The PDK used here is IHP SG13G2 with a modified .lib file: the timing, capacitance and power values were changed, while the .lef, .gds and wire RC files are unchanged. All results below are for the modified .lib, and differ from what the original PDK gives.

## src/rtl/game_pkg.sv

```systemverilog
// -----------------------------------------------------------------------------
// game_pkg
// Shared definitions for the whack-a-mole game sequencer:
//   - game_state_t : FSM state encoding (IDLE=0, ARM=1, PLAY=2, OVER=3)
//   - LFSR_SEED    : value the mole-position LFSR holds out of reset
//   - LFSR_TAPS    : feedback tap mask for x^8 + x^6 + x^5 + x^4 + 1
//   - lfsr_step    : one shift of the Fibonacci LFSR
// -----------------------------------------------------------------------------
package game_pkg;

  typedef enum logic [1:0] {
    IDLE = 2'd0,
    ARM  = 2'd1,
    PLAY = 2'd2,
    OVER = 2'd3
  } game_state_t;

  localparam logic [7:0] LFSR_SEED = 8'hA5;

  // The register shifts toward the MSB, so polynomial terms x^8, x^6, x^5
  // and x^4 map onto bits 7, 5, 4 and 3.
  localparam logic [7:0] LFSR_TAPS = 8'hB8;

  function automatic logic [7:0] lfsr_step(input logic [7:0] cur);
    return {cur[6:0], ^(cur & LFSR_TAPS)};
  endfunction

endpackage

```

## src/rtl/lfsr8.sv

```systemverilog
// -----------------------------------------------------------------------------
// lfsr8
// Free-running 8-bit Fibonacci LFSR used to pick mole positions. It shifts on
// every rising clock edge whatever the game is doing. Because the polynomial
// is maximal-length and the seed is non-zero, the all-zero lock-up state is
// never reached.
// Ports:
//   clk   in   system clock
//   rst_n in   asynchronous active-low reset, reloads LFSR_SEED
//   out   out  current LFSR contents
// -----------------------------------------------------------------------------
module lfsr8
  import game_pkg::*;
(
  input  logic       clk,
  input  logic       rst_n,
  output logic [7:0] out
);

  always_ff @(posedge clk or negedge rst_n) begin
    if (!rst_n) begin
      out <= LFSR_SEED;
    end else begin
      out <= lfsr_step(out);
    end
  end

endmodule

```

## src/rtl/game_sequencer.sv

```systemverilog
// -----------------------------------------------------------------------------
// game_sequencer
// Whack-a-mole game control. Start moves the block through a one-cycle ARM
// state, which clears the score, into PLAY for GAME_TICKS game ticks. During
// PLAY a single mole is popped up at a pseudo-random position. The mole stays
// up for MOLE_TICKS ticks or until its button is pressed. When the game ends
// the block sits in OVER until the next start pulse.
// Parameters:
//   NUM_MOLES  number of mole positions (power of two, 2..8)
//   TICK_DIV   clk cycles per game tick
//   GAME_TICKS game length in ticks (1..255)
//   MOLE_TICKS ticks a mole stays up (1..15)
// Ports:
//   clk          in   system clock
//   rst_n        in   asynchronous active-low reset
//   start        in   single-cycle start pulse (honoured in IDLE and OVER)
//   btn          in   per-mole whack pulses
//   mole         out  one-hot active mole, zero when none is up
//   score_clear  out  one-cycle score counter clear (the ARM cycle)
//   score_enable out  score counter enable, PLAY plus one trailing cycle
//   hit_pulse    out  one-cycle strobe per accepted hit
//   time_left    out  remaining game ticks
//   game_over    out  high while in OVER
// -----------------------------------------------------------------------------
module game_sequencer
  import game_pkg::*;
#(
  parameter int NUM_MOLES  = 4,
  parameter int TICK_DIV   = 50_000_000,
  parameter int GAME_TICKS = 30,
  parameter int MOLE_TICKS = 2
) (
  input  logic                 clk,
  input  logic                 rst_n,
  input  logic                 start,
  input  logic [NUM_MOLES-1:0] btn,
  output logic [NUM_MOLES-1:0] mole,
  output logic                 score_clear,
  output logic                 score_enable,
  output logic                 hit_pulse,
  output logic [7:0]           time_left,
  output logic                 game_over
);

  localparam int IDX_W   = (NUM_MOLES > 1) ? $clog2(NUM_MOLES) : 1;
  localparam int PRESC_W = (TICK_DIV > 1) ? $clog2(TICK_DIV) : 1;
  localparam logic [PRESC_W-1:0] PRESC_LAST = PRESC_W'(TICK_DIV - 1);
  localparam logic [7:0]         GAME_LEN   = 8'(GAME_TICKS);
  localparam logic [3:0]         MOLE_LIFE  = 4'(MOLE_TICKS);

  game_state_t state_q, state_d;

  logic [PRESC_W-1:0]   presc_q, presc_d;
  logic [7:0]           time_left_d;
  logic [NUM_MOLES-1:0] mole_d;
  logic [3:0]           mole_timer_q, mole_timer_d;
  logic                 hit_pulse_d;
  logic                 score_enable_d;

  logic [7:0]           lfsr_out;
  logic [IDX_W-1:0]     spawn_idx;
  logic [NUM_MOLES-1:0] spawn_mole;
  logic                 tick;
  logic                 hit_accept;

  lfsr8 u_lfsr (
    .clk   (clk),
    .rst_n (rst_n),
    .out   (lfsr_out)
  );

  // NUM_MOLES is a power of two, so the modulo keeps just the low LFSR bits.
  assign spawn_idx  = IDX_W'(lfsr_out % 8'(NUM_MOLES));
  assign spawn_mole = NUM_MOLES'(1) << spawn_idx;

  assign tick       = (state_q == PLAY) && (presc_q == PRESC_LAST);
  assign hit_accept = (state_q == PLAY) && (|(btn & mole));

  assign score_clear = (state_q == ARM);
  assign game_over   = (state_q == OVER);

  always_ff @(posedge clk or negedge rst_n) begin
    if (!rst_n) begin
      state_q <= IDLE;
    end else begin
      state_q <= state_d;
    end
  end

  // The game-ending tick outranks everything else that could happen to the
  // mole in that cycle. After that, a hit outranks expiry. A spawn only
  // happens from an empty board, so every clear is followed by at least one
  // mole-free cycle. hit_pulse follows hit_accept in every state, which lets
  // a hit on the final tick still show up in the first OVER cycle.
  always_comb begin
    state_d      = state_q;
    presc_d      = presc_q;
    time_left_d  = time_left;
    mole_d       = mole;
    mole_timer_d = mole_timer_q;
    hit_pulse_d  = hit_accept;

    unique case (state_q)
      IDLE, OVER: begin
        if (start) begin
          state_d = ARM;
        end
      end

      ARM: begin
        state_d      = PLAY;
        time_left_d  = GAME_LEN;
        presc_d      = '0;
        mole_d       = '0;
        mole_timer_d = '0;
      end

      PLAY: begin
        presc_d = tick ? '0 : presc_q + 1'b1;
        if (tick) begin
          time_left_d = time_left - 8'd1;
        end

        if (tick && (time_left == 8'd1)) begin
          state_d      = OVER;
          time_left_d  = '0;
          mole_d       = '0;
          mole_timer_d = '0;
        end else if (hit_accept) begin
          mole_d       = '0;
          mole_timer_d = '0;
        end else if (mole == '0) begin
          mole_d       = spawn_mole;
          mole_timer_d = MOLE_LIFE;
        end else if (tick) begin
          if (mole_timer_q == 4'd1) begin
            mole_d       = '0;
            mole_timer_d = '0;
          end else begin
            mole_timer_d = mole_timer_q - 4'd1;
          end
        end
      end

      default: begin
        state_d = IDLE;
      end
    endcase

    // Looking at both the current and the next state keeps the enable high
    // from the very first PLAY cycle through one cycle after PLAY ends.
    score_enable_d = (state_q == PLAY) || (state_d == PLAY);
  end

  always_ff @(posedge clk or negedge rst_n) begin
    if (!rst_n) begin
      presc_q      <= '0;
      time_left    <= '0;
      mole         <= '0;
      mole_timer_q <= '0;
      hit_pulse    <= 1'b0;
      score_enable <= 1'b0;
    end else begin
      presc_q      <= presc_d;
      time_left    <= time_left_d;
      mole         <= mole_d;
      mole_timer_q <= mole_timer_d;
      hit_pulse    <= hit_pulse_d;
      score_enable <= score_enable_d;
    end
  end

endmodule

```

## config.mk

```make
export PLATFORM = ihp-sg13g2
export DESIGN_NAME = game_sequencer
export DESIGN_NICKNAME = d
export VERILOG_FILES = /design/src/rtl/game_pkg.sv /design/src/rtl/lfsr8.sv /design/src/rtl/game_sequencer.sv
export SDC_FILE = /design/constraint.sdc
export NUM_CORES = 1
export LEC_CHECK = 0
export BUFFER_PORTS_ARGS = -buffer_cell sg13g2_buf_4
export CORE_MARGIN = 20
export CORE_UTILIZATION = 40
export CTS_CLUSTER_SIZE = 5
export DETAILED_ROUTE_END_ITERATION = 10
export LIB_FILES = /design/modified/sg13g2_stdcell_typ_1p20V_25C.lib
export SETUP_SLACK_MARGIN = 0.5
export SKIP_CTS_REPAIR_TIMING = 1
export SYNTH_ARGS = -nofsm -noshare
export SYNTH_HDL_FRONTEND = slang
export SYNTH_SLANG_ARGS = --single-unit
```

## constraint.sdc

```tcl
create_clock -name clk -period 1.5 [get_ports clk]
set_clock_uncertainty 0.05 [all_clocks]
set_input_delay 0.15 -clock clk [delete_from_list [all_inputs] [get_ports clk]]
set_output_delay 0.15 -clock clk [all_outputs]
set_load 0.1 [all_outputs]
```

## ihp-sg13g2_excerpts/config.mk

```make
# From ihp-sg13g2/config.mk (excerpt)
# The design's config.mk overrides what is set with ?=.
export DONT_USE_CELLS += \
sg13g2_lgcp_1 \
sg13g2_sighold \
sg13g2_slgcp_1 \
sg13g2_dfrbp_2
export MIN_ROUTING_LAYER    ?= Metal2
export MAX_ROUTING_LAYER    ?= Metal5
```

## ihp-sg13g2_excerpts/tech.lef

```lef
# From ihp-sg13g2/lef/sg13g2_tech.lef (excerpt)
LAYER Metal1
  TYPE ROUTING ;
  DIRECTION HORIZONTAL ;
  PITCH 0.42 ;
  WIDTH 0.16 ;
END Metal1
LAYER Metal2
  TYPE ROUTING ;
  DIRECTION VERTICAL ;
  PITCH 0.48 ;
  WIDTH 0.20 ;
END Metal2
LAYER Metal3
  TYPE ROUTING ;
  DIRECTION HORIZONTAL ;
  PITCH 0.42 ;
  WIDTH 0.20 ;
END Metal3
LAYER Metal4
  TYPE ROUTING ;
  DIRECTION VERTICAL ;
  PITCH 0.48 ;
  WIDTH 0.20 ;
END Metal4
LAYER Metal5
  TYPE ROUTING ;
  DIRECTION HORIZONTAL ;
  PITCH 0.42 ;
  WIDTH 0.20 ;
END Metal5
# From ihp-sg13g2/lef/sg13g2_stdcell.lef (excerpt)
SITE CoreSite
  CLASS CORE ;
  SIZE 0.48 BY 3.78 ;
END CoreSite
```

## ihp-sg13g2_excerpts/setRC.tcl

```tcl
# From ihp-sg13g2/setRC.tcl (excerpt)
# kohm/um and pF/um, for estimates until the routed wires are extracted.
set_layer_rc -layer Metal2 -resistance 2.53519E-03 -capacitance 1.69121E-04
set_layer_rc -layer Metal3 -resistance 1.54329E-03 -capacitance 1.82832E-04
set_layer_rc -layer Metal4 -resistance 6.31424E-04 -capacitance 1.66454E-04
set_layer_rc -layer Metal5 -resistance 6.84051E-04 -capacitance 8.57431E-05
set_wire_rc -signal -resistance 2.07259E-03 -capacitance 1.73072E-04
set_wire_rc -clock -resistance 2.48603E-03 -capacitance 1.44812E-04
```

## ihp-sg13g2_excerpts/modified/cells.lib

```liberty
/* modified .lib (not the original values) */
/* An excerpt, not the whole library; the values are the modified ones that the flow read. It holds,
   for a selection of cell families, the type with the most instances after synthesis (run 1). It
   also covers part of the worst setup path after layout (run 1). Some of that path's arcs have
   their delay table, with only the index points near the path's slews and loads. The other tables
   are samples, cut to their first index points. Everything else is left out. */
/* /design/modified/sg13g2_stdcell_typ_1p20V_25C.lib (modified) */
library (sg13g2_stdcell_typ_1p20V_25C) {
  delay_model : table_lookup;
  capacitive_load_unit (1,pf);
  leakage_power_unit : "1pW";
  time_unit : "1ns";
  voltage_unit : "1V";
  nom_voltage : 1.2;
  power_lut_template (POWER_7x7ds1) {
    variable_1 : input_transition_time;
    variable_2 : total_output_net_capacitance;
  }
  lu_table_template (TIMING_DELAY_7x7ds1) {
    variable_1 : input_net_transition;
    variable_2 : total_output_net_capacitance;
  }
  power_lut_template (passive_POWER_7x1ds1) {
    variable_1 : input_transition_time;
  }
  cell (sg13g2_a21oi_1) {
    area : 9.072;
    cell_leakage_power : 131.649;
    pin (Y) {
      direction : "output";
      function : "!((A1*A2)+B1)";
      timing () {
        related_pin : "A1";
        timing_sense : negative_unate;
        timing_type : combinational;
        cell_rise (TIMING_DELAY_7x7ds1) {
          index_1 ("0.0186, 0.0966, 0.174");
          index_2 ("0.001, 0.0234");
          values ( \
            "0.0492557, 0.187638", \
            "0.0762802, 0.22172", \
            "0.0910734, 0.250375" \
          );
        }
      }
    }
    pin (A1) {
      direction : "input";
      capacitance : 0.0037674;
      rise_capacitance : 0.0037324;
      fall_capacitance : 0.0038024;
    }
    pin (A2) {
      direction : "input";
      capacitance : 0.00381186;
      rise_capacitance : 0.00386977;
      fall_capacitance : 0.00375395;
    }
    pin (B1) {
      direction : "input";
      capacitance : 0.00359786;
      rise_capacitance : 0.003686;
      fall_capacitance : 0.00350974;
    }
  }
  cell (sg13g2_and2_1) {
    area : 9.072;
    cell_leakage_power : 123.849;
    pin (X) {
      direction : "output";
      function : "(A*B)";
    }
    pin (A) {
      direction : "input";
      capacitance : 0.00322905;
      rise_capacitance : 0.00323135;
      fall_capacitance : 0.00322674;
    }
    pin (B) {
      direction : "input";
      capacitance : 0.00322087;
      rise_capacitance : 0.00328866;
      fall_capacitance : 0.00315308;
    }
  }
  cell (sg13g2_and4_2) {
    area : 16.3296;
    pin (X) {
      direction : "output";
      function : "(A*B*C*D)";
      timing () {
        related_pin : "C";
        timing_sense : positive_unate;
        timing_type : combinational;
        cell_rise (TIMING_DELAY_7x7ds1) {
          index_1 ("0.0966, 0.174, 0.3294");
          index_2 ("0.001, 0.0468");
          values ( \
            "0.249103, 0.377375", \
            "0.279325, 0.409081", \
            "0.328599, 0.462501" \
          );
        }
      }
    }
    pin (A) {
      direction : "input";
      capacitance : 0.00301456;
      rise_capacitance : 0.00300349;
      fall_capacitance : 0.00302565;
    }
    pin (B) {
      direction : "input";
      capacitance : 0.00316558;
      rise_capacitance : 0.00321528;
      fall_capacitance : 0.00311588;
    }
    pin (C) {
      direction : "input";
      capacitance : 0.0031628;
      rise_capacitance : 0.00322426;
      fall_capacitance : 0.00310133;
    }
    pin (D) {
      direction : "input";
      capacitance : 0.00317132;
      rise_capacitance : 0.00324474;
      fall_capacitance : 0.0030979;
    }
  }
  cell (sg13g2_buf_1) {
    area : 7.2576;
    cell_leakage_power : 70.6029;
    pin (X) {
      direction : "output";
      function : "A";
    }
    pin (A) {
      direction : "input";
      capacitance : 0.00248973;
      rise_capacitance : 0.002522;
      fall_capacitance : 0.00245746;
    }
  }
  cell (sg13g2_buf_8) {
    area : 23.5872;
    pin (X) {
      direction : "output";
      function : "A";
      timing () {
        related_pin : "A";
        timing_sense : positive_unate;
        timing_type : combinational;
        cell_rise (TIMING_DELAY_7x7ds1) {
          index_1 ("0.0966, 0.174");
          index_2 ("0.001, 0.1872, 0.312");
          values ( \
            "0.141455, 0.253219, 0.319234", \
            "0.178597, 0.293327, 0.359199" \
          );
        }
      }
    }
    pin (A) {
      direction : "input";
      capacitance : 0.00942236;
      rise_capacitance : 0.00957974;
      fall_capacitance : 0.00926499;
    }
  }
  cell (sg13g2_dfrbpq_1) {
    area : 48.9888;
    cell_leakage_power : 418.623;
    pin (Q) {
      direction : "output";
      function : "IQ";
      timing () {
        related_pin : "CLK";
        timing_sense : non_unate;
        timing_type : rising_edge;
        cell_rise (TIMING_DELAY_7x7ds1) {
          index_1 ("0.0186, 0.0966");
          index_2 ("0.001, 0.0234");
          values ( \
            "0.134428, 0.190538", \
            "0.166739, 0.223344" \
          );
        }
      }
    }
    pin (CLK) {
      direction : "input";
      capacitance : 0.00365598;
      rise_capacitance : 0.00391954;
      fall_capacitance : 0.00334848;
      internal_power () {
        rise_power (passive_POWER_7x1ds1) {
          index_1 ("0.0186, 0.0966, 0.174");
          values ( \
            "0.0079537, 0.00767556, 0.00769457" \
          );
        }
      }
    }
    pin (D) {
      direction : "input";
      capacitance : 0.0018739;
      rise_capacitance : 0.00186058;
      fall_capacitance : 0.00188723;
    }
    pin (RESET_B) {
      direction : "input";
      capacitance : 0.00671439;
      rise_capacitance : 0.0067275;
      fall_capacitance : 0.00670346;
    }
    ff (IQ,IQN) {
      clear : "RESET_B'";
      clocked_on : "CLK";
      next_state : "D";
    }
  }
  cell (sg13g2_inv_1) {
    area : 5.4432;
    cell_leakage_power : 44.7323;
    pin (Y) {
      direction : "output";
      function : "!(A)";
      timing () {
        related_pin : "A";
        timing_sense : negative_unate;
        timing_type : combinational;
        cell_rise (TIMING_DELAY_7x7ds1) {
          index_1 ("0.0186, 0.0966, 0.174");
          index_2 ("0.001, 0.0234");
          values ( \
            "0.0197421, 0.081501", \
            "0.0382401, 0.122284", \
            "0.0474809, 0.154589" \
          );
        }
      }
    }
    pin (A) {
      direction : "input";
      capacitance : 0.00324022;
      rise_capacitance : 0.0032987;
      fall_capacitance : 0.00318175;
    }
  }
  cell (sg13g2_mux2_1) {
    area : 18.144;
    cell_leakage_power : 165.047;
    pin (X) {
      direction : "output";
      function : "(!S*A0)+(S*A1)";
      timing () {
        related_pin : "A1";
        timing_sense : positive_unate;
        timing_type : combinational;
        cell_fall (TIMING_DELAY_7x7ds1) {
          index_1 ("0.0186, 0.0966, 0.174");
          index_2 ("0.001, 0.0234");
          values ( \
            "0.136761, 0.242193", \
            "0.181432, 0.288256", \
            "0.215306, 0.325126" \
          );
        }
      }
    }
    pin (A0) {
      direction : "input";
      capacitance : 0.00305861;
      rise_capacitance : 0.00310531;
      fall_capacitance : 0.00301189;
    }
    pin (A1) {
      direction : "input";
      capacitance : 0.00317307;
      rise_capacitance : 0.00321959;
      fall_capacitance : 0.00312655;
    }
    pin (S) {
      direction : "input";
      capacitance : 0.00555534;
      rise_capacitance : 0.00560625;
      fall_capacitance : 0.00550443;
    }
  }
  cell (sg13g2_nand2_1) {
    area : 7.2576;
    cell_leakage_power : 88.5577;
    pin (Y) {
      direction : "output";
      function : "!(A*B)";
      internal_power () {
        related_pin : "B";
        rise_power (POWER_7x7ds1) {
          index_1 ("0.0186, 0.0966, 0.174");
          index_2 ("0.001, 0.0234");
          values ( \
            "0.00157288, 0.00169185", \
            "0.00144987, 0.00158208", \
            "0.00154368, 0.00153236" \
          );
        }
      }
    }
    pin (A) {
      direction : "input";
      capacitance : 0.00305909;
      rise_capacitance : 0.0031033;
      fall_capacitance : 0.00301487;
    }
    pin (B) {
      direction : "input";
      capacitance : 0.00315681;
      rise_capacitance : 0.00328179;
      fall_capacitance : 0.00303181;
    }
  }
  cell (sg13g2_nand3_1) {
    area : 9.072;
    pin (Y) {
      direction : "output";
      function : "!(A*B*C)";
      timing () {
        related_pin : "B";
        timing_sense : negative_unate;
        timing_type : combinational;
        cell_fall (TIMING_DELAY_7x7ds1) {
          index_1 ("0.0186, 0.0966, 0.174");
          index_2 ("0.001, 0.0234, 0.039");
          values ( \
            "0.0453176, 0.160347, 0.239397", \
            "0.0674058, 0.189605, 0.269055", \
            "0.0819714, 0.216419, 0.297256" \
          );
        }
      }
    }
    pin (A) {
      direction : "input";
      capacitance : 0.00305256;
      rise_capacitance : 0.00309068;
      fall_capacitance : 0.00301443;
    }
    pin (B) {
      direction : "input";
      capacitance : 0.00319006;
      rise_capacitance : 0.0033018;
      fall_capacitance : 0.00307831;
    }
    pin (C) {
      direction : "input";
      capacitance : 0.00315792;
      rise_capacitance : 0.00328627;
      fall_capacitance : 0.00302958;
    }
  }
  cell (sg13g2_nor3_1) {
    area : 9.072;
    cell_leakage_power : 61.8047;
    pin (Y) {
      direction : "output";
      function : "!(A+B+C)";
    }
    pin (A) {
      direction : "input";
      capacitance : 0.00283032;
      rise_capacitance : 0.00279192;
      fall_capacitance : 0.00286871;
    }
    pin (B) {
      direction : "input";
      capacitance : 0.00284092;
      rise_capacitance : 0.00283189;
      fall_capacitance : 0.00284997;
    }
    pin (C) {
      direction : "input";
      capacitance : 0.00272483;
      rise_capacitance : 0.00279761;
      fall_capacitance : 0.00265206;
    }
  }
  cell (sg13g2_nor4_2) {
    area : 21.7728;
    pin (Y) {
      direction : "output";
      function : "!(A+B+C+D)";
      timing () {
        related_pin : "A";
        timing_sense : negative_unate;
        timing_type : combinational;
        cell_rise (TIMING_DELAY_7x7ds1) {
          index_1 ("0.0966, 0.174");
          index_2 ("0.001, 0.0468");
          values ( \
            "0.162625, 0.490423", \
            "0.182444, 0.513668" \
          );
        }
      }
    }
    pin (A) {
      direction : "input";
      capacitance : 0.00541335;
      rise_capacitance : 0.00535081;
      fall_capacitance : 0.00547588;
    }
    pin (B) {
      direction : "input";
      capacitance : 0.00537413;
      rise_capacitance : 0.00535782;
      fall_capacitance : 0.00539043;
    }
    pin (C) {
      direction : "input";
      capacitance : 0.00533174;
      rise_capacitance : 0.00535814;
      fall_capacitance : 0.00530533;
    }
    pin (D) {
      direction : "input";
      capacitance : 0.00520193;
      rise_capacitance : 0.00537556;
      fall_capacitance : 0.0050283;
    }
  }
  cell (sg13g2_o21ai_1) {
    area : 9.072;
    cell_leakage_power : 91.1808;
    pin (Y) {
      direction : "output";
      function : "!((A1+A2)*B1)";
      timing () {
        related_pin : "A2";
        timing_sense : negative_unate;
        timing_type : combinational;
        cell_rise (TIMING_DELAY_7x7ds1) {
          index_1 ("0.0186, 0.0966, 0.174");
          index_2 ("0.001, 0.0234, 0.039");
          values ( \
            "0.0736896, 0.272619, 0.407907", \
            "0.110751, 0.31751, 0.453242", \
            "0.136763, 0.361362, 0.497646" \
          );
        }
      }
      internal_power () {
        related_pin : "B1";
        rise_power (POWER_7x7ds1) {
          index_1 ("0.0186, 0.0966, 0.174");
          index_2 ("0.001, 0.0234");
          values ( \
            "0.00131187, 0.00170969", \
            "0.00119306, 0.00152686", \
            "0.00130792, 0.0014148" \
          );
        }
      }
    }
    pin (A1) {
      direction : "input";
      capacitance : 0.00313554;
      rise_capacitance : 0.00322169;
      fall_capacitance : 0.0030494;
    }
    pin (A2) {
      direction : "input";
      capacitance : 0.00310676;
      rise_capacitance : 0.00328061;
      fall_capacitance : 0.0029329;
    }
    pin (B1) {
      direction : "input";
      capacitance : 0.00298496;
      rise_capacitance : 0.00306865;
      fall_capacitance : 0.00290127;
    }
  }
  cell (sg13g2_or2_1) {
    area : 9.072;
    cell_leakage_power : 136.725;
    pin (X) {
      direction : "output";
      function : "(A+B)";
      timing () {
        related_pin : "A";
        timing_sense : positive_unate;
        timing_type : combinational;
        cell_rise (TIMING_DELAY_7x7ds1) {
          index_1 ("0.0186, 0.0966, 0.174");
          index_2 ("0.001, 0.0234");
          values ( \
            "0.0462207, 0.10032", \
            "0.0766949, 0.131223", \
            "0.0963475, 0.151588" \
          );
        }
      }
    }
    pin (A) {
      direction : "input";
      capacitance : 0.00244406;
      rise_capacitance : 0.00243471;
      fall_capacitance : 0.00245341;
    }
    pin (B) {
      direction : "input";
      capacitance : 0.00227415;
      rise_capacitance : 0.00232547;
      fall_capacitance : 0.00222282;
    }
  }
  cell (sg13g2_xnor2_1) {
    area : 14.5152;
    cell_leakage_power : 126.599;
    pin (Y) {
      direction : "output";
      function : "!(A^B)";
      timing () {
        related_pin : "A";
        timing_sense : non_unate;
        timing_type : combinational;
        cell_rise (TIMING_DELAY_7x7ds1) {
          index_1 ("0.0186, 0.0966, 0.174");
          index_2 ("0.001, 0.0234");
          values ( \
            "0.0739787, 0.253524", \
            "0.111435, 0.297273", \
            "0.134704, 0.335059" \
          );
        }
      }
    }
    pin (A) {
      direction : "input";
      capacitance : 0.00489096;
      rise_capacitance : 0.00491983;
      fall_capacitance : 0.00486208;
    }
    pin (B) {
      direction : "input";
      capacitance : 0.00442683;
      rise_capacitance : 0.00444536;
      fall_capacitance : 0.0044083;
    }
  }
}
```

Results with the modified .lib:
### Use of the excerpt's cells after synthesis (run 1)

Instances and area
* dfrbpq_1: count 54, area 2645.4 um^2
* o21ai_1: count 46, area 417.3 um^2
* nand2_1: count 28, area 203.2 um^2
* nand3_1: count 26, area 235.9 um^2
* inv_1: count 20, area 108.9 um^2
* nor3_1: count 19, area 172.4 um^2
* a21oi_1: count 15, area 136.1 um^2
* buf_1: count 9, area 65.3 um^2
* xnor2_1: count 5, area 72.6 um^2
* and2_1: count 5, area 45.4 um^2
* or2_1: count 4, area 36.3 um^2
* buf_8: count 2, area 47.2 um^2
* nor4_2: count 2, area 43.5 um^2
* mux2_1: count 2, area 36.3 um^2
* types not in the excerpt (18): count 92, area 1012.2 um^2
* all cells: count 329, area 5277.9 um^2

### Slew, load and delay along the final worst setup path (run 1)

With extracted wires. A load is pins plus wire; the timer also models wire resistance, so a delay can differ from the table's value at that load.

* path kind: reg2reg
* launch clock arrival: 0.3997 ns

Arc by arc
* dfrbpq_1: arc CLK -> Q, edges rise -> rise, wire delay to the input 0.0000 ns, input transition 0.0918 ns, load 0.0088 pF, cell delay 0.1845 ns
* nand3_1: arc C -> Y, edges rise -> fall, wire delay to the input 0.0001 ns, input transition 0.0393 ns, load 0.0181 pF, cell delay 0.1431 ns
* nor4_2: arc A -> Y, edges fall -> rise, wire delay to the input 0.0002 ns, input transition 0.1421 ns, load 0.0054 pF, cell delay 0.2058 ns
* and4_2: arc C -> X, edges rise -> rise, wire delay to the input 0.0000 ns, input transition 0.1451 ns, load 0.0351 pF, cell delay 0.3638 ns
* buf_8: arc A -> X, edges rise -> rise, wire delay to the input 0.0006 ns, input transition 0.1379 ns, load 0.0303 pF, cell delay 0.1789 ns
* nand3_1: arc B -> Y, edges rise -> fall, wire delay to the input 0.0007 ns, input transition 0.0500 ns, load 0.0133 pF, cell delay 0.1187 ns
* mux2_1: arc A1 -> X, edges fall -> fall, wire delay to the input 0.0002 ns, input transition 0.1331 ns, load 0.0048 pF, cell delay 0.2156 ns
* o21ai_1: arc A2 -> Y, edges fall -> rise, wire delay to the input 0.0000 ns, input transition 0.0597 ns, load 0.0027 pF, cell delay 0.1083 ns

* arrival time: 1.9202 ns
* required time: 1.7426 ns
* slack: -0.1776 ns

Results with the modified .lib:
==> results of run 1 <==
-- cells in the final DEF (no fill, tap or decap), types with 2 or more instances in the layout --
| master | synthesis | final |
|---|---|---|
| a21o_1 | 12 | 12 |
| a21oi_1 | 15 | 11 |
| a21oi_2 | 0 | 4 |
| a22oi_1 | 6 | 6 |
| and2_1 | 5 | 5 |
| and3_1 | 4 | 4 |
| and4_1 | 3 | 2 |
| buf_1 | 9 | 78 |
| buf_16 | 1 | 17 |
| buf_2 | 1 | 16 |
| buf_4 | 1 | 22 |
| buf_8 | 2 | 16 |
| dfrbpq_1 | 54 | 32 |
| dfrbpq_2 | 0 | 22 |
| inv_1 | 20 | 17 |
| mux2_1 | 2 | 2 |
| nand2_1 | 28 | 22 |
| nand2_2 | 0 | 6 |
| nand2b_1 | 6 | 6 |
| nand3_1 | 26 | 26 |
| nand4_1 | 12 | 12 |
| nor2_1 | 19 | 12 |
| nor2_2 | 1 | 8 |
| nor2b_1 | 4 | 2 |
| nor2b_2 | 0 | 2 |
| nor3_1 | 19 | 12 |
| nor3_2 | 0 | 7 |
| nor4_1 | 15 | 11 |
| nor4_2 | 2 | 6 |
| o21ai_1 | 46 | 46 |
| or2_1 | 4 | 3 |
| xnor2_1 | 5 | 5 |
| xor2_1 | 3 | 3 |
-- registers in the layout, indices dropped and copies added (netlist names) --
register	count
hit_pulse	1
mole	4
mole_timer_q	4
presc_q	26
score_enable	1
state_q	2
time_left	8
u_lfsr.out	8
-- stage by stage --
| stage | total power [mW] | TNS [ns] | worst slack, ns |
|---|---|---|---|
| floorplan | 3.16 | -0.147 | -0.0307 |
| global placement | 3.71 | -0.719 | -0.0900 |
| detailed placement | 3.74 | -1.01 | -0.115 |
| CTS | 4.33 | -2.29 | -0.333 |
| global route | 5.38 | -5.12 | -0.272 |
| finish | 5.11 | -2.46 | -0.178 |
-- synth_stat cells (3+ instances only) --
library cell | instances | area (sq um)
a21o_1 | 12 | 152
nor2b_1 | 4 | 36.3
or2_1 | 4 | 36.3
and4_1 | 3 | 43.5
nor4_1 | 15 | 163
nand4_1 | 12 | 131
a22oi_1 | 6 | 65.1
inv_1 | 20 | 109
dfrbpq_1 | 54 | 2650
nor3_1 | 19 | 172
and2_1 | 5 | 45.4
xnor2_1 | 5 | 72.6
nor2_1 | 19 | 138
nand2b_1 | 6 | 54.4
nand3_1 | 26 | 236
a21oi_1 | 15 | 136
buf_1 | 9 | 65.3
nand2_1 | 28 | 203
xor2_1 | 3 | 43.5
o21ai_1 | 46 | 417
and3_1 | 4 | 50.8
-- tightest hold or removal path, cell delays in order --
cell,delay [ns]
buf_4,0.08
a22oi_1,0.10
a21oi_1,0.09
-- path summary, 6_finish.rpt --
| kind | start | endpoint | slack [ns] | depth (start not counted) |
|---|---|---|---|---|
| worst min register to register | u_lfsr.out[3]$_DFF_PN0_ | u_lfsr.out[4]$_DFF_PN0_ | 0.16 | 0 |
| worst min-delay path | btn[0] | hit_pulse$_DFF_PN0_ | 0.002 | 3 |
| worst max register to register | presc_q[5]$_DFFE_PN0P_ | time_left[7]$_DFFE_PN0P_ | -0.18 | 7 |
| min in group asynchronous | rst_n | state_q[1]$_DFF_PN0_ | 0.12 | 2 |
| max in group asynchronous | rst_n | presc_q[19]$_DFFE_PN0P_ | 0.90 | 3 |
| worst max-delay path | presc_q[5]$_DFFE_PN0P_ | time_left[7]$_DFFE_PN0P_ | -0.18 | 7 |
-- power groups by stage --
stage	clock [mW]	combinational, mW	sequential, mW
finish	0.610	2.59	1.91
global placement	0	1.88	1.83
CTS	0.624	1.91	1.80
floorplan	0	0.842	2.32
detailed placement	0	1.90	1.84
global route	0.688	2.76	1.93
-- layer usage --
metal   vias to the layer above  track usage, %  wire length [um]
Metal1                     1491               -                 -
Metal2                     1359            15.9              6260
Metal3                       59            9.63              4770
Metal4                        0               0               293
Metal5                        -               0                 0
-- cells by family after synthesis --
kind of cell | Yosys count | synth area share (%)
multiplexers | 2 | 0.688
AND/OR/NAND/NOR | 151 | 26.6
flip-flops | 54 | 50.1
XOR/XNOR | 8 | 2.20
buffers and inverters | 34 | 5.50
AO/OA/AOI/OAI | 80 | 14.9
-- area by class of cell --
class	count	area, sq um	share of cell area, %
flip-flops and latches	54	2690	35.7
inverters	20	129	1.71
multi-input cells	241	2520	33.4
clock buffers	16	196	2.60
repair buffers	134	2000	26.6
==> reports/metrics.csv, run 1 <==
metric,value,unit
finalNetCount,467,
final_cells,465,
seq_power_share,37.4,%
synthesis.instances,329,
wl_per_cell,24.3,um
tap_cells,0,
fin_crit_sh,112,%
syn_nets,336,
tightest_slew,0.417,ns
vias_per_cell,6.26,
ir_worst_vdd,0.00753,V
cts_root_buffer,buf_4,
path_clk_slew,0.09,ns
netSwitchingPower,2.15,mW
yosysSeqAreaShare,50.1,%
cts_inserted_buffers,9,
rsz0062_at_grt,yes,
ys_types,32,
layout_min_cycle_time,1.68,ns
utilization,60.1,%
fmax,596,MHz
cts.sinks,54,
path_delay_family,simple AND/OR/NAND/NOR gates,
die_y,155,um
syn_avg_cell_area,16.0,sq um
hold_viol,0,
maxCapViolCount,0,
initial_core_util,42.1,%
critPathLaunchType,flip-flop,
placed_area,6280,sq um
drc_errors,0,
area_growth,42.6,%
power_frac_comb,50.6,%
dr.pass1.iters,4,
antenna_found_initial,0,
grt_max_degree,9,
cp_cell_sequence,nand3_1 -> nor4_2 -> and4_2 -> buf_8 -> nand3_1 -> mux2_1 -> o21ai_1,
gp_congestion,0.505,
p_int,2.96,mW
violations,setup timing,
cts_buffer_depth,2,
synth_seq_cells,54,
syn_area,5280,sq um
maxSlewViolCount,0,
dp_hpwl,8000,um
core_area,12500,sq um
max_stage_delay,0.36,ns
drv_fanout,0,
postLayoutCellArea,7530,sq um
hp-class,in -> reg,
dp_cells,431,
grt_usage,6.19,%
power_frac_clock,11.9,%
die_area,24000,sq um
drt-total-wl,11300,um
drtIter0Drc,161,
first_global_vias,2818,
critPathSlowestCell,and4_2,
rows,29,
grt-ovfl-total,0,
cts_tree,done,
worstPathRequired,1.74,ns
crit_fanout,5,
num_antenna_cells,0,
switching_share,42.1,%
htreeDepth,3,
die_w,155,um
status,finished with violations,
max-slew-margin-rel,83.4,%
ios,23,
p_per_area,680,nW/um^2
cp_common_cell,nand3_1,
synthFlopType,dfrbpq_1,
setup-violations-final,26,
path_class,reg -> reg,
grt_pass1_wl,17100,um
io_buffers,22,
whs,0.00153,ns
setup_slack,-0.178,ns
ant_nets,0,
crit_path_end_kind,flip-flop,
clk_latency,0.40,ns
crit_buf_inv,1,
power.leakage,412,nW
final.fill_count,625,
vias,2909,
ys_warn_count,1,
drive_above_1_share,28.2,%
worstPathArrival,1.92,ns
Note: power is estimated with default switching activity, not from simulation.
==> run 2, diff against run 1 <==
--- a/config.mk
+++ b/config.mk
@@ -5,11 +5,11 @@
 export SDC_FILE = /design/constraint.sdc
 export NUM_CORES = 1
 export LEC_CHECK = 0
-export BUFFER_PORTS_ARGS = -buffer_cell sg13g2_buf_4
 export CORE_MARGIN = 20
 export CORE_UTILIZATION = 40
 export CTS_CLUSTER_SIZE = 5
 export DETAILED_ROUTE_END_ITERATION = 10
+export DONT_BUFFER_PORTS = 1
 export LIB_FILES = /design/modified/sg13g2_stdcell_typ_1p20V_25C.lib
 export SETUP_SLACK_MARGIN = 0.5
 export SKIP_CTS_REPAIR_TIMING = 1
==> constraint.sdc (replaced) <==
create_clock -name clk -period 1.44 [get_ports clk]
set_clock_uncertainty 0.05 [all_clocks]
set_input_delay 0.144 -clock clk [delete_from_list [all_inputs] [get_ports clk]]
set_output_delay 0.144 -clock clk [all_outputs]
set_load 0.1 [all_outputs]
Results with the modified .lib:
==> reports/metrics.csv, run 2 (synthesized netlist as in run 1, its figures left out) <==
metric,value,unit,change
rsz0062_at_grt,yes,,unchanged
multi_input_area,2500,sq um,was 2520 sq um
maxSlewViolCount,0,,unchanged
maxCapViolCount,0,,unchanged
rows,29,,unchanged
final-seq-area,2690,sq um,about the same
die_y,155,um,unchanged
hold_viol,55,,was 0
area_growth,33.8,%,was 42.6%
initial_core_util,42.1,%,unchanged
drv_fanout,0,,unchanged
final_common_cell,buf_1,,unchanged
grt_pass1_wl,16200,um,was 17100 um
num_antenna_cells,0,,unchanged
ant_nets,0,,unchanged
cp-startpoint,state_q[0]$_DFF_PN0_,,was presc_q[5]$_DFFE_PN0P_
cts.sinks,54,,unchanged
path_class,reg -> reg,,unchanged
grt_max_degree,55,,was 9
cts_inserted_buffers,9,,unchanged
fin_crit_sh,117,%,was 112%
path_clk_slew,0.10,ns,was 0.09 ns
fin_setup_tns,-3.62,ns,was -2.46 ns
die_area,24000,sq um,unchanged
finalNetCount,448,,was 467
htreeDepth,3,,unchanged
drtIter0Drc,201,,was 161
setup_slack,-0.245,ns,was -0.178 ns
dpl_worst_slack,-0.165,ns,was -0.115 ns
layout_min_cycle_time,1.69,ns,was 1.68 ns
final.fill_count,672,,was 625
r2r_cells,7,,unchanged
largest_register_ffs,26,,unchanged
wl_per_cell,25.1,um,was 24.3 um
max-slew-margin-rel,87.2,%,was 83.4%
crit_path_end_kind,flip-flop,,unchanged
grt_usage,5.88,%,was 6.19%
die_w,155,um,unchanged
timing.rr.start,state_q[0]$_DFF_PN0_,,was presc_q[5]$_DFFE_PN0P_
drt-total-wl,11100,um,was 11300 um
io_buffers,0,,was 22
tightest_slew,0.320,ns,was 0.417 ns
drive_above_1_share,23.7,%,was 28.2%
cts_tree,done,,unchanged
gp_congestion,0.510,,was 0.505
violations,"hold timing, setup timing",,was setup timing
cts_root_buffer,buf_4,,unchanged
p_int,2.88,mW,was 2.96 mW
setup-violations-final,28,,was 26
netSwitchingPower,2.17,mW,was 2.15 mW
regMostFlops,presc_q,,unchanged
switching_share,42.9,%,was 42.1%
ios,23,,unchanged
first_global_vias,2720,,was 2818
utilization,56.4,%,was 60.1%
dp_hpwl,7440,um,was 8000 um
worstPathRequired,1.68,ns,was 1.74 ns
status,finished with violations,,unchanged
crit_fanout,6,,was 5
grt-ovfl-total,0,,unchanged
dr.pass1.iters,5,,was 4
power_frac_comb,47.1,%,was 50.6%
power.leakage,438,nW,was 412 nW
power_frac_clock,12.3,%,was 11.9%
drc_errors,0,,unchanged
critPathLaunchType,flip-flop,,unchanged
tap_cells,0,,unchanged
clk_latency,0.41,ns,was 0.40 ns
cts_buffer_depth,2,,unchanged
hp-class,in -> async,,was in -> reg
vias,2806,,was 2909
fmax,593,MHz,was 596 MHz
core_area,12500,sq um,unchanged
antenna_found_initial,0,,unchanged
ir_worst_vdd,0.00774,V,was 0.00753 V
seq_power_share,40.5,%,was 37.4%
reg_top3,"presc_q (26), time_left (8), u_lfsr.out (8)",,unchanged
vias_per_cell,6.33,,was 6.26
final_cell_mix,"buf_1 (78), o21ai_1 (46), dfrbpq_1 (31), nand3_1 (26), nand2_1 (24)",,"was buf_1 (78), o21ai_1 (46), dfrbpq_1 (32), nand3_1 (26)"
p_per_area,716,nW/um^2,was 680 nW/um^2
worstPathArrival,1.92,ns,about the same
whs,-0.228,ns,was 0.00153 ns
-- run 2: final cells by class --
type                       instances  area share [%]
sequential                        54            38.1
multi-input combinational        241            35.4
timing repair buffer             115            22.4
clock buffer                      13            2.47
inverter                          20            1.67
-- run 2: power by group through the flow --
stage / logic, mW / registers, mW / clock network (mW)
2_1_floorplan: 0.906 / 2.41 / 0
3_3_place_gp: 1.79 / 1.98 / 0
3_5_place_dp: 1.82 / 1.99 / 0
4_1_cts: 1.83 / 1.95 / 0.632
5_1_grt: 2.55 / 2.07 / 0.688
6_report: 2.38 / 2.05 / 0.624
-- run 2: path summary, 6_finish.rpt --
path,slack (ns),end
max in group asynchronous,1.53,hit_pulse$_DFF_PN0_
setup reg to reg,-0.25,time_left[7]$_DFFE_PN0P_
hold reg to reg,0.15,u_lfsr.out[4]$_DFF_PN0_
hold / removal,-0.23,presc_q[19]$_DFFE_PN0P_
min in group clk,-0.10,hit_pulse$_DFF_PN0_
setup / recovery,-0.25,time_left[7]$_DFFE_PN0P_
-- run 2: worst max-delay path, cell delays in order, from the launching register on --
cell	delay, ns
dfrbpq_1	0.21
nand2b_1	0.11
nor4_2	0.20
and4_2	0.36
buf_8	0.18
nand3_1	0.11
mux2_1	0.22
o21ai_1	0.13
-- run 2: routing by layer --
metal / up-vias / routed length, um / track usage, %
Metal1: 1453 / - / -
Metal2: 1256 / 6170 / 14.5
Metal4: 0 / 430 / 0
Metal5: - / 0 / 0
Metal3: 97 / 4530 / 9.60
-- run 2: per-stage QoR --
step                hold slack (ns)  cells  power (mW)  area, sq um
finish                       -0.228    443        5.05         7060
global route                 -0.253    443        5.31         7060
CTS                          -0.239    430        4.41         6210
detailed placement            0.129    417        3.81         6040
global placement              0.126    417        3.77         6040
floorplan                     0.121    329        3.32         5480
==> run 3, diff against run 2 <==
--- a/config.mk
+++ b/config.mk
@@ -5,11 +5,12 @@
 export SDC_FILE = /design/constraint.sdc
 export NUM_CORES = 1
 export LEC_CHECK = 0
+export BUFFER_PORTS_ARGS = -buffer_cell sg13g2_buf_4
+export CAP_MARGIN = 20
 export CORE_MARGIN = 20
 export CORE_UTILIZATION = 40
 export CTS_CLUSTER_SIZE = 5
 export DETAILED_ROUTE_END_ITERATION = 10
-export DONT_BUFFER_PORTS = 1
 export LIB_FILES = /design/modified/sg13g2_stdcell_typ_1p20V_25C.lib
 export SETUP_SLACK_MARGIN = 0.5
 export SKIP_CTS_REPAIR_TIMING = 1
Results with the modified .lib:
==> reports/metrics.csv, run 3 (synthesized netlist as in run 1, its figures left out) <==
metric,value,unit,change
p_per_area,713,nW/um^2,was 716 nW/um^2
dp_cells,431,,was 417
num_antenna_cells,0,,unchanged
setup-violations-final,37,,was 28
rsz0062_at_grt,yes,,unchanged
clk_latency,0.40,ns,was 0.41 ns
p_int,3.05,mW,was 2.88 mW
core_area,12500,sq um,unchanged
cts_buffer_depth,2,,unchanged
grt-ovfl-total,0,,unchanged
drive_above_1_share,26.3,%,was 23.7%
setup_slack,-0.226,ns,was -0.245 ns
htreeDepth,3,,unchanged
initial_core_util,42.1,%,unchanged
cts.sinks,54,,unchanged
gp_congestion,0.499,,was 0.510
netSwitchingPower,2.27,mW,was 2.17 mW
max-slew-margin-rel,81.0,%,was 87.2%
dp_hpwl,8160,um,was 7440 um
grt_pass1_wl,17300,um,was 16200 um
crit_fanout,7,,was 6
wl_per_cell,24.6,um,was 25.1 um
violations,"hold timing, setup timing",,unchanged
critPathLaunchType,flip-flop,,unchanged
power_frac_clock,12.3,%,about the same
vias_per_cell,6.15,,was 6.33
die_area,24000,sq um,unchanged
power_frac_comb,51.2,%,was 47.1%
tap_cells,0,,unchanged
maxSlewViolCount,0,,unchanged
max_stage_delay,0.39,ns,was 0.36 ns
dpl_worst_slack,-0.257,ns,was -0.165 ns
vias,2874,,was 2806
path_clk_slew,0.09,ns,was 0.10 ns
cp_cell_sequence,nand4_1 -> nor4_2 -> and4_2 -> buf_1 -> nor2_2 -> buf_8 -> a21oi_1 -> a21oi_2,,was nand2b_1 -> nor4_2 -> and4_2 -> buf_8 -> nand3_1 -> mux2_1 -> o21ai_1
fin_crit_sh,116,%,was 117%
fin_setup_tns,-4.72,ns,was -3.62 ns
final_cells,467,,was 443
die_y,155,um,unchanged
io_buffers,22,,was 0
final_common_cell,buf_1,,unchanged
grt_usage,6.29,%,was 5.88%
regMostFlops,presc_q,,unchanged
drc_errors,0,,unchanged
cts_root_buffer,buf_4,,unchanged
tightest_slew,0.477,ns,was 0.320 ns
ir_worst_vdd,0.00787,V,was 0.00774 V
fmax,600,MHz,was 593 MHz
hold_viol,1,,was 55
finalNetCount,469,,was 448
status,finished with violations,,unchanged
hp-class,in -> reg,,was in -> async
cts_tree,done,,unchanged
critPathSlowestCell,and4_2,,unchanged
area_growth,41.3,%,was 33.8%
layout_min_cycle_time,1.67,ns,was 1.69 ns
final_cell_mix,"buf_1 (83), o21ai_1 (46), dfrbpq_1 (34), nand3_1 (26), nand2_1 (23)",,"was buf_1 (78), o21ai_1 (46), dfrbpq_1 (31), nand3_1 (26), nand2_1 (24)"
seq_power_share,36.6,%,was 40.5%
drt-total-wl,11500,um,was 11100 um
antenna_found_initial,0,,unchanged
crit_path_end_kind,flip-flop,,unchanged
rows,29,,unchanged
largest_register_ffs,26,,unchanged
ios,23,,unchanged
reg_top3,"presc_q (26), time_left (8), u_lfsr.out (8)",,unchanged
path_class,reg -> reg,,unchanged
worstPathArrival,1.92,ns,about the same
drtIter0Drc,202,,was 201
ff2ff_setup_slack,-0.23,ns,was -0.25 ns
grt_max_degree,9,,was 55
power.leakage,412,nW,was 438 nW
maxCapViolCount,0,,unchanged
worstPathRequired,1.70,ns,was 1.68 ns
first_global_vias,2831,,was 2720
cts_inserted_buffers,9,,unchanged
drv_fanout,0,,unchanged
total_power,5.32,mW,was 5.05 mW
whs,-0.0132,ns,was -0.228 ns
ant_nets,0,,unchanged
dr.pass1.iters,4,,was 5
die_w,155,um,unchanged
switching_share,42.7,%,was 42.9%
==> run 3: changes by cell type in the layout (fill, tap and decap cells not counted), sizes merged <==
cell	change
buf	+24
==> run 3: metal layers <==
layer	track usage, %	up-vias	wire length (um)
Metal1	-	1491	-
Metal2	15.9	1319	6320
Metal3	9.96	64	4890
Metal4	0	0	272
Metal5	0	-	0
==> run 3: critical path: cells and delay by family (launching register included) <==
family / cells / cell delay, ns
and+or+nand+nor: 4 / 0.83
DFF: 1 / 0.18
buffers and inverters: 2 / 0.34
AOI/OAI and AO/OA: 2 / 0.16
==> run 3: worst paths after layout <==
check | from | to | cells after the start
max reg2reg | presc_q[2]$_DFFE_PN0P_ | presc_q[12]$_DFFE_PN0P_ | 8
min | btn[0] | hit_pulse$_DFF_PN0_ | 3
min reg2reg | u_lfsr.out[3]$_DFF_PN0_ | u_lfsr.out[4]$_DFF_PN0_ | 0
max in group asynchronous | rst_n | state_q[1]$_DFF_PN0_ | 2
min in group asynchronous | rst_n | time_left[7]$_DFFE_PN0P_ | 2
max | presc_q[2]$_DFFE_PN0P_ | presc_q[12]$_DFFE_PN0P_ | 8
==> run 3: power groups by stage <==
| stage | clock network, mW | registers (mW) | logic (mW) |
|---|---|---|---|
| final | 0.653 | 1.95 | 2.72 |
| after global routing | 0.733 | 1.97 | 2.90 |
| after CTS | 0.661 | 1.85 | 2.01 |
| after detailed placement | 0 | 1.89 | 2.00 |
| after global placement | 0 | 1.89 | 1.98 |
| after floorplan | 0 | 2.41 | 0.906 |
==> run 3: cell type report <==
| class | instances | area (sq um) |
|---|---|---|
| fillers | 640 | 5060 |
| multi-input cells | 241 | 2500 |
| clock buffers | 16 | 196 |
| inverters | 20 | 127 |
| repair buffers | 136 | 1960 |
| flip-flops and latches | 54 | 2680 |
==> run 3: metrics by stage <==
stage,util [%],area [sq um]
2_1_floorplan,-,5480
3_3_place_gp,50.3,6300
3_5_place_dp,50.3,6300
4_1_cts,51.9,6500
5_1_grt,59.6,7460
6_report,59.6,7460
